==> config.mk <==
export PLATFORM = asap7
export DESIGN_NAME = mmio_io_responder
export DESIGN_NICKNAME = d
export VERILOG_FILES = /design/src/rtl/io_pkg.sv /design/src/rtl/sync_fifo.sv /design/src/rtl/mmio_io_responder.sv
export SDC_FILE = /design/constraint.sdc
export NUM_CORES = 1
export LEC_CHECK = 0
export BUFFER_PORTS_ARGS = -buffer_cell BUFx2_ASAP7_75t_R
export CORE_MARGIN = 2.5
export CORE_UTILIZATION = 35
export CORNER = BC
export CTS_BUF_LIST = BUFx16f_ASAP7_75t_R
export DETAILED_ROUTE_END_ITERATION = 12
export HOLD_SLACK_MARGIN = 2.0
export RECOVER_POWER = 50
export SYNTH_ARGS = -nofsm -noshare
export SYNTH_HDL_FRONTEND = slang
export SYNTH_SLANG_ARGS = --single-unit
==> constraint.sdc <==
# times in ps, capacitances in fF
create_clock -name clk -period 600 [get_ports clk]
set_clock_uncertainty 10 [all_clocks]
set_input_delay 30 -clock clk [delete_from_list [all_inputs] [get_ports clk]]
set_output_delay 30 -clock clk [all_outputs]
set_load 1 [all_outputs]
==> src/rtl/io_pkg.sv <==
// Shared definitions for the memory-mapped IO responder: register offsets
// within the 3-register window and STATUS bit positions.
package io_pkg;

    localparam int IO_DATA_OFS   = 0;
    localparam int IO_STATUS_OFS = 1;
    localparam int IO_COUNT_OFS  = 2;

    localparam int STAT_RX_NONEMPTY_BIT = 0;
    localparam int STAT_TX_NONFULL_BIT  = 1;
    localparam int STAT_DROP_BIT        = 3;
    localparam int STAT_UNDERRUN_BIT    = 4;

    typedef enum logic [1:0] {
        IO_DATA   = 2'(IO_DATA_OFS),
        IO_STATUS = 2'(IO_STATUS_OFS),
        IO_COUNT  = 2'(IO_COUNT_OFS)
    } io_reg_e;

endpackage

==> src/rtl/sync_fifo.sv <==
// Small synchronous FIFO with a combinational head output. Push is ignored
// when full and pop is ignored when empty; contents survive reset.
module sync_fifo #(
    parameter int WIDTH = 8,
    parameter int DEPTH = 4
) (
    input  logic                       clk,
    input  logic                       reset,
    input  logic                       push,
    input  logic                       pop,
    input  logic [WIDTH-1:0]           din,
    output logic [WIDTH-1:0]           dout,
    output logic                       full,
    output logic                       empty,
    output logic [$clog2(DEPTH):0]     count
);

    localparam int AW = $clog2(DEPTH);

    logic [WIDTH-1:0] r_mem [DEPTH];
    logic [AW-1:0]    r_wr_ptr;
    logic [AW-1:0]    r_rd_ptr;
    logic [AW:0]      r_count;
    logic             w_do_push;
    logic             w_do_pop;

    assign full      = (r_count == (AW+1)'(DEPTH));
    assign empty     = (r_count == '0);
    assign count     = r_count;
    assign dout      = r_mem[r_rd_ptr];
    assign w_do_push = push && !full;
    assign w_do_pop  = pop && !empty;

    always_ff @(posedge clk) begin
        if (w_do_push) begin
            r_mem[r_wr_ptr] <= din;
        end
    end

    // Pointers are exactly log2(DEPTH) bits, so they wrap without explicit logic.
    always_ff @(posedge clk) begin
        if (!reset) begin
            r_wr_ptr <= '0;
            r_rd_ptr <= '0;
            r_count  <= '0;
        end else begin
            if (w_do_push) r_wr_ptr <= r_wr_ptr + 1'b1;
            if (w_do_pop)  r_rd_ptr <= r_rd_ptr + 1'b1;
            case ({w_do_push, w_do_pop})
                2'b10:   r_count <= r_count + 1'b1;
                2'b01:   r_count <= r_count - 1'b1;
                default: r_count <= r_count;
            endcase
        end
    end

endmodule

==> src/rtl/mmio_io_responder.sv <==
// Device side of the CPU's IO window: DATA/STATUS/COUNT registers in front of
// an RX FIFO (external producer -> CPU loads) and a TX FIFO (CPU stores -> consumer).
module mmio_io_responder
    import io_pkg::*;
#(
    parameter int DATA_WIDTH = 8,
    parameter int ADDR_IO    = 252,
    parameter int FIFO_DEPTH = 4
) (
    input  logic                  clk,
    input  logic                  reset,
    input  logic [DATA_WIDTH-1:0] address,
    input  logic [DATA_WIDTH-1:0] wdata,
    input  logic                  wren,
    input  logic                  rden,
    output logic [DATA_WIDTH-1:0] rdata,
    input  logic [DATA_WIDTH-1:0] in_data,
    input  logic                  in_valid,
    output logic                  in_ready,
    output logic [DATA_WIDTH-1:0] out_data,
    output logic                  out_valid,
    input  logic                  out_ready
);

    localparam int CW = $clog2(FIFO_DEPTH) + 1;
    localparam logic [DATA_WIDTH-1:0] ADDR_LO = DATA_WIDTH'(ADDR_IO);

    logic [DATA_WIDTH-1:0] w_ofs;
    logic                  w_sel;
    io_reg_e               w_reg;
    logic                  w_rd_data;
    logic                  w_wr_data;
    logic                  w_wr_status;
    logic [DATA_WIDTH-1:0] w_rx_dout;
    logic                  w_rx_full;
    logic                  w_rx_empty;
    logic [CW-1:0]         w_rx_count;
    logic                  w_tx_full;
    logic                  w_tx_empty;
    logic [CW-1:0]         w_tx_count;
    logic [7:0]            w_status;
    logic [7:0]            w_count;
    logic                  r_underrun;
    logic                  r_drop;

    // Unsigned offset; addresses below the base wrap high and fail the range test.
    assign w_ofs       = address - ADDR_LO;
    assign w_sel       = (w_ofs < DATA_WIDTH'(3));
    assign w_reg       = io_reg_e'(w_ofs[1:0]);
    assign w_rd_data   = w_sel && rden && (w_reg == IO_DATA);
    assign w_wr_data   = w_sel && wren && (w_reg == IO_DATA);
    assign w_wr_status = w_sel && wren && (w_reg == IO_STATUS);

    assign in_ready  = reset && !w_rx_full;
    assign out_valid = !w_tx_empty;

    sync_fifo #(.WIDTH(DATA_WIDTH), .DEPTH(FIFO_DEPTH)) u_rx_fifo (
        .clk   (clk),
        .reset (reset),
        .push  (in_valid && in_ready),
        .pop   (w_rd_data),
        .din   (in_data),
        .dout  (w_rx_dout),
        .full  (w_rx_full),
        .empty (w_rx_empty),
        .count (w_rx_count)
    );

    sync_fifo #(.WIDTH(DATA_WIDTH), .DEPTH(FIFO_DEPTH)) u_tx_fifo (
        .clk   (clk),
        .reset (reset),
        .push  (w_wr_data),
        .pop   (out_valid && out_ready),
        .din   (wdata),
        .dout  (out_data),
        .full  (w_tx_full),
        .empty (w_tx_empty),
        .count (w_tx_count)
    );

    assign w_status = {3'b000, r_underrun, r_drop, 1'b0, !w_tx_full, !w_rx_empty};
    assign w_count  = {4'(w_tx_count), 4'(w_rx_count)};

    always_comb begin
        rdata = '0;
        if (w_sel) begin
            case (w_reg)
                IO_DATA:   rdata = w_rx_empty ? '0 : w_rx_dout;
                IO_STATUS: rdata = DATA_WIDTH'(w_status);
                IO_COUNT:  rdata = DATA_WIDTH'(w_count);
                default:   rdata = '0;
            endcase
        end
    end

    // Set and clear come from different offsets, so they never collide.
    always_ff @(posedge clk) begin
        if (!reset) begin
            r_underrun <= 1'b0;
            r_drop     <= 1'b0;
        end else begin
            if (w_rd_data && w_rx_empty) begin
                r_underrun <= 1'b1;
            end else if (w_wr_status && wdata[STAT_UNDERRUN_BIT]) begin
                r_underrun <= 1'b0;
            end
            if (w_wr_data && w_tx_full) begin
                r_drop <= 1'b1;
            end else if (w_wr_status && wdata[STAT_DROP_BIT]) begin
                r_drop <= 1'b0;
            end
        end
    end

endmodule
==> results of run 1 <==
[per-stage QoR]
| stage | hold slack [ps] | util, % | total power, mW |
|---|---|---|---|
| 2_1_floorplan | 23.58 | - | 0.3586 |
| 3_3_place_gp | 34.80 | 38.32 | 0.3747 |
| 3_5_place_dp | 34.82 | 38.32 | 0.3760 |
| 4_1_cts | 2.488 | 41.14 | 0.6262 |
| 5_1_grt | 2.753 | 40.93 | 0.6379 |
| 6_report | 5.309 | 40.93 | 0.6216 |
[power groups by stage]
| stage | clock network [mW] | logic (mW) | registers [mW] |
|---|---|---|---|
| finish | 0.250 | 0.0963 | 0.275 |
| global route | 0.260 | 0.102 | 0.276 |
| CTS | 0.253 | 0.0974 | 0.275 |
| detailed placement | 0 | 0.0951 | 0.281 |
| global placement | 0 | 0.0939 | 0.281 |
| floorplan | 0 | 0.0811 | 0.277 |
[worst max-delay path, stage by stage (launching register included)]
cell      delay [ps]
DFFHQNx1         106
OA211x2           52
AO21x1            16
AO221x1           20
AND3x1            12
BUFx2             14
[layer usage]
layer | up-vias | routed length, um | share of wire, %
M4 | 48 | 95 | 8.0
M7 | - | 0 | 0
M2 | 2135 | 478 | 40
M1 | 1671 | - | -
M6 | 0 | 0 | 0
M3 | 148 | 558 | 47
M5 | 0 | 48 | 4.1
[worst paths after layout]
check,from,endpoint,depth (start not counted)
worst min register to register,u_tx_fifo.r_mem[0][1],u_tx_fifo.r_mem[0][1],2
worst min-delay path,wdata[3],u_tx_fifo.r_mem[0][3],2
worst max-delay path,flip-flop,rdata[1],5
worst max register to register,u_tx_fifo.count[0],u_tx_fifo.r_mem[0][6],5
[cell usage after synthesis (2+ instances only)]
library cell,number,area [sq um]
AND2x2,11,0.9623
INVx1,51,2.231
AND3x1,16,1.400
OA21x2,38,3.878
AND4x1,3,0.3062
BUFx6f,10,1.458
BUFx2,12,0.8748
NAND2x1,57,4.986
DFFHQNx1,84,24.49
OR2x2,5,0.4374
AOI21x1,5,0.5832
OR4x1,6,0.6124
BUFx4f,2,0.2333
AO21x1,64,5.599
OAI21x1,6,0.6998
AO32x1,4,0.4666
OA211x2,23,2.683
NOR2x1,47,4.112
BUFx3,5,0.4374
OR3x1,5,0.4374
NAND3x1,3,0.4811
XNOR2x2,7,1.123
AO221x2,2,0.3208
[cell type report]
cell class | instances | area, sq um
Tap cell | 94 | 2.741
Clock buffer | 10 | 3.208
Fill cell | 824 | 97.96
Clock inverter | 6 | 0.4520
Multi-Input combinational cell | 311 | 30.22
Inverter | 51 | 2.231
Timing Repair Buffer | 62 | 4.520
Sequential cell | 84 | 24.49
[sequential cells by signal, summed over array words and instances, names as in the netlist, 2 cells and up, named ones only]
signal / count
u_tx_fifo.r_wr_ptr: 2
u_tx_fifo.r_mem: 32
u_rx_fifo.count: 3
u_rx_fifo.r_rd_ptr: 2
u_rx_fifo.r_mem: 32
u_tx_fifo.r_rd_ptr: 2
u_rx_fifo.r_wr_ptr: 2
u_tx_fifo.count: 3
[cells by family after synthesis]
family | after synthesis
buffers and inverters | 80
AOI/OAI and AO/OA | 144
and+or+nand+nor | 159
DFF | 84
xor gates and xnor gates | 8
==> results_dict.tcl, run 1 <==
set metrics [dict create \
    cap_violations 0 \
    clk_pin_slew_ps 11 \
    rsz0062_at_grt "no" \
    synth-simple-area-share_pct 24.58 \
    path_max_fanout 32 \
    synth_xor_area_share_pct 2.125 \
    synth_adder_area_share_pct 0 \
    cts_sinks 84 \
    ir_drop_mv 2.522 \
    cts_inserted_buffers 9 \
    avgViaCountPerCell 6.476 \
    io_pins 48 \
    ys_ff_latch 84 \
    ys_warn_count 1 \
    async_reset_ff_share_pct 0 \
    m2_usage_pct 9.119 \
    crit_type "reg2out" \
    pwr-share-comb_pct 15.5 \
    drt_first_pass_iters 3 \
    fp.coreArea_sq_um 165.8 \
    switchingPower_mw 0.1548 \
    regToRegSetupSlack_ps 362 \
    wirelength_um 1182 \
    setup_violations 0 \
    timing.fmax_mhz 3238 \
    area_growth_pct 12.41 \
    gp_congestion 0.5323 \
    placed_cells 587 \
    vias 4002 \
    die_x_um 18.13 \
    fin_nets 549 \
    finalSetupTns_ps 0 \
    yosys_most_used_dff "DFFHQNx1" \
    clock_path_buffers 2 \
    top_usage_layer "M2" \
    cts_resized 0 \
    synth-compound-area-share_pct 24.05 \
    p_int_mw 0.4668 \
    cts-htree-levels 3 \
    drt_iter0_drc 101 \
    placed_area_sq_um 63.54 \
    final_cell_mix "DFFHQNx1 (84), AO21x1 (64), BUFx2 (62), NAND2x1 (58), INVx1 (53)" \
    synth_area_sq_um 60.38 \
    synth_comb_area_leader "simple AND/OR/NAND/NOR gates" \
    crit_required_ps 560 \
    seq_area_frac_synth_pct 40.57 \
    worstSetupEndpointType "output port" \
    cts_tree "built" \
    diodes 0 \
    use_m4_pct 2.494 \
    power_frac_clock_pct 40.3 \
    slew-limit-headroom_pct 37.72 \
    num_rows 47 \
    grt_usage_pct 4.510 \
    grt_max_degree 33 \
    clk_latency_ps 39 \
    finalHoldViolations 0 \
    initial_utilization_pct 36.41 \
    clockRootBuffer "BUFx16f" \
    swShare_pct 24.90 \
    hp-class "in2reg" \
    wl_per_cell_um 1.913 \
    hpwl_um 863.4 \
    die-area_sq_um 328.8 \
    port_buffers 47 \
    design_area_sq_um 67.87 \
    critical_path_arrival_ps 269 \
    grt_pass1_wl_um 1870 \
    syn-num-nets 505 \
    ant_nets 0 \
    crit_path_start_kind "flip-flop" \
    p_per_area_mw_per_mm2 9159 \
    slew_violations 0 \
    cts_hold_buffers 14 \
    layout_commonest_cell "DFFHQNx1" \
    cellLeakagePower_nw 44.19 \
    die_h_um 18.13 \
    syn_avg_cell_area_sq_um 0.1271 \
    place_ws_ps 335.5 \
    layoutNonFillerInstCount 618 \
    final_layout_size_suffix_gt1_share_pct 31.68 \
    remaining_drc_errors 0 \
    cts_setup_buffers 0 \
    tightest_slew_ps 199.3 \
    setup_ws_ps 291.2 \
    seqPwrFrac_pct 44.2 \
    syn_inst 475 \
    grt-ovfl-total 0 \
    period_share_pct 51.47 \
    status "finished, final reports clean" \
    period_needed_ps 308.8 \
    yosysUniqueCellTypes 32 \
    grt_pass1_vias 3802 \
    m3_usage_pct 8.739 \
]
No activity file was read; power rests on OpenSTA's default activity.
==> run 2, diff against run 1 <==
--- a/config.mk
+++ b/config.mk
@@ -5,6 +5,7 @@
 export SDC_FILE = /design/constraint.sdc
 export NUM_CORES = 1
 export LEC_CHECK = 0
+export ABC_AREA = 1
 export BUFFER_PORTS_ARGS = -buffer_cell BUFx2_ASAP7_75t_R
 export CORE_MARGIN = 2.5
 export CORE_UTILIZATION = 35
==> constraint.sdc (replaced) <==
# times in ps, capacitances in fF
create_clock -name clk -period 260 [get_ports clk]
set_clock_uncertainty 10 [all_clocks]
set_input_delay 13 -clock clk [delete_from_list [all_inputs] [get_ports clk]]
set_output_delay 13 -clock clk [all_outputs]
set_load 1 [all_outputs]
==> run 2 against run 1 <==
  * Non-clock buffer count rose by 29
  * Sequential power rose by 130%
  * Register-to-register slack got worse by 330 ps
  * Combinational power rose by 130%
  * First-iteration DRC count fell by 50%
  * Setup slack got worse by 280 ps
  * Highest routed layer unchanged
==> results_dict.tcl, run 2 <==
set metrics [dict create \
    avgViaCountPerCell 6.302 \
    synth_area_sq_um 60.01 \
    area_growth_pct 18.90 \
    status "finished, final reports clean" \
    tightest_slew_ps 96.59 \
    die_h_um 18.09 \
    synth_area_leader_cell "DFFHQNx1" \
    ant_nets 0 \
    wirelength_um 1234 \
    placed_area_sq_um 64.55 \
    initial_utilization_pct 36.34 \
    syn_inst 472 \
    synth_area_leaders "DFFHQNx1 (41%), AO21x1 (19%), NOR2x1 (8.7%)" \
    remaining_drc_errors 0 \
    syn-num-nets 502 \
    die-area_sq_um 327.4 \
    num_rows 47 \
    die_x_um 18.09 \
    yosys_most_used_dff "DFFHQNx1" \
    crit_required_ps 237 \
    ys_ff_latch 84 \
    p_per_area_mw_per_mm2 20630 \
    fill_cells 842 \
    crit_path_start_kind "flip-flop" \
    worstSetupEndpointType "output port" \
    multiInputGateArea_sq_um 31.20 \
    cts_sinks 84 \
    drt_first_pass_iters 3 \
    grt_max_degree 24 \
    hpwl_um 885.3 \
    clockRootBuffer "BUFx16f" \
    wl_per_cell_um 1.890 \
    seq_area_frac_synth_pct 40.82 \
    critPathSlowestCell "DFFHQNx2" \
    syn_avg_cell_area_sq_um 0.1271 \
    yosysMostFrequentCell "AO21x1" \
    slew-limit-headroom_pct 69.82 \
    clk_pin_slew_ps 10 \
    setup_ws_ps 10.36 \
    final_layout_size_suffix_gt1_share_pct 25.76 \
    cp_top_family "simple AND/OR/NAND/NOR gates" \
    top_regs "u_rx_fifo.r_mem (32), u_tx_fifo.r_mem (32)" \
    path_cells "NAND2x2, INVx1, NAND2x1, NAND2x1, NOR2x2, INVx1, AO21x1, OAI21x1, BUFx2" \
    cpPeakStageDelay_ps 50 \
    ys_top_cells_by_count "AO21x1 (127), DFFHQNx1 (84), NOR2x1 (60), INVx1 (42), OAI21x1 (41)" \
    timing.fmax_mhz 4006 \
    fin_nets 584 \
    io_pins 48 \
    vias 4115 \
    cts-htree-levels 3 \
    clock_path_buffers 2 \
    ir_drop_mv 4.812 \
    async_reset_ff_share_pct 0 \
    drt_iter0_drc 50 \
    seqCellArea_sq_um 24.52 \
    path_max_fanout 4 \
    grt_usage_pct 4.753 \
    gp_congestion 0.5378 \
    final_util_pct 43.21 \
    grt_pass1_vias 3917 \
    cts_tree "built" \
    final_cell_mix "AO21x1 (127), BUFx2 (83), DFFHQNx1 (82), NOR2x1 (60), INVx1 (44)" \
    critical_path_arrival_ps 227 \
    cellLeakagePower_nw 46.02 \
    period_share_pct 96.01 \
    rsz0062_at_grt "no" \
    design_area_sq_um 71.35 \
    layout_commonest_cell "AO21x1" \
    worst-path-buf-inv 3 \
    period_needed_ps 249.6 \
    fp.coreArea_sq_um 165.1 \
    yosysTopAreaCellShare_pct 40.82 \
    port_buffers 47 \
    grt-ovfl-total 0 \
    grt_pass1_wl_um 1995 \
    crit_type "reg2out" \
    diodes 0 \
    cap_violations 0 \
    slew_violations 0 \
    yosysUniqueCellTypes 26 \
    cts_inserted_buffers 9 \
    place_ws_ps 33.35 \
    setup_violations 0 \
    ys_warn_count 1 \
    hp-class "in2reg" \
    layoutNonFillerInstCount 653 \
    clk_latency_ps 38 \
    finalHoldViolations 0 \
    finalSetupTns_ps 0 \
    placed_cells 599 \
]
run 2: cell types whose count changed in the layout (fill, tap and decap cells not counted), moves of 9 or more:
cell	previous run	this run
INVx1	53	44
BUFx2	62	83
AND3x1	16	5
NOR2x1	47	60
OA211x2	23	0
OAI21x1	6	41
AO21x1	64	127
NAND2x1	58	36
OA21x2	38	13
run 2: cells by family (layout without fill, tap and decap cells):
kind of cell | after synthesis | in the layout | share of synthesized area [%]
buffers and inverters | 63 | 150 | 6.900
flip-flops | 84 | 84 | 40.82
AND/OR/NAND/NOR | 129 | 129 | 20.46
AO/OA/AOI/OAI | 194 | 194 | 31.29
XOR/XNOR | 2 | 2 | 0.5345
run 2: where the power goes:
| part | internal, mW | switching [mW] |
|---|---|---|
| Combinational | 0.118 | 0.0989 |
| Sequential | 0.585 | 0.0434 |
| Clock | 0.396 | 0.231 |
| Total | 1.10 | 0.373 |
run 2: worst register-to-register path, stage by stage (launching register included):
cell	delay, ps
DFFHQNx1	44
INVx1	21
AND3x1	32
NOR3x1	28
BUFx6f	27
NAND2x1	44
OAI21x1	13
run 2: through the flow:
stage | hold WS, ps | total power, mW
4_1_cts | 2.382 | 1.478
3_5_place_dp | 22.37 | 0.8458
6_report | 3.858 | 1.472
5_1_grt | 3.212 | 1.507
2_1_floorplan | 6.577 | 0.8138
3_3_place_gp | 22.40 | 0.8439
run 2: path summary, 6_finish.rpt:
kind | cells past startpoint | start | slack [ps] | to
setup / recovery | 9 | u_rx_fifo.count[0] | 10 | rdata[6]
hold / removal | 3 | rden | 4 | r_underrun
setup reg to reg | 6 | u_tx_fifo.count[2] | 35 | u_tx_fifo.r_mem[2][3]
hold reg to reg | 2 | u_tx_fifo.r_mem[3][3] | 33 | u_tx_fifo.r_mem[3][3]
run 2: what timing repair did:
item                                    4_1_cts  5_1_grt
gates resized for setup                       1        1
pin swaps                                     0        0
endpoints found under the hold margin        73        0
gates cloned                                  0        0
hold buffers                                 34        0
setup buffers                                 0        4
endpoints found under the setup margin        2        3
run 2: cell type report:
| type | instances | area share, % |
|---|---|---|
| multi-input combinational | 325 | 43.73 |
| sequential | 84 | 34.37 |
| timing repair buffer | 91 | 9.542 |
| clock buffer | 11 | 4.945 |
| tap | 94 | 3.841 |
| inverter | 43 | 2.636 |
| clock inverter | 5 | 0.9399 |
run 2: per-layer routing:
metal	GRT usage [%]	up-vias	wire length, um
M1	-	1738	-
M7	0	-	0
M3	8.729	190	557
M6	0	0	0
M2	10.62	2159	512
M4	2.539	28	129
M5	1.384	0	33
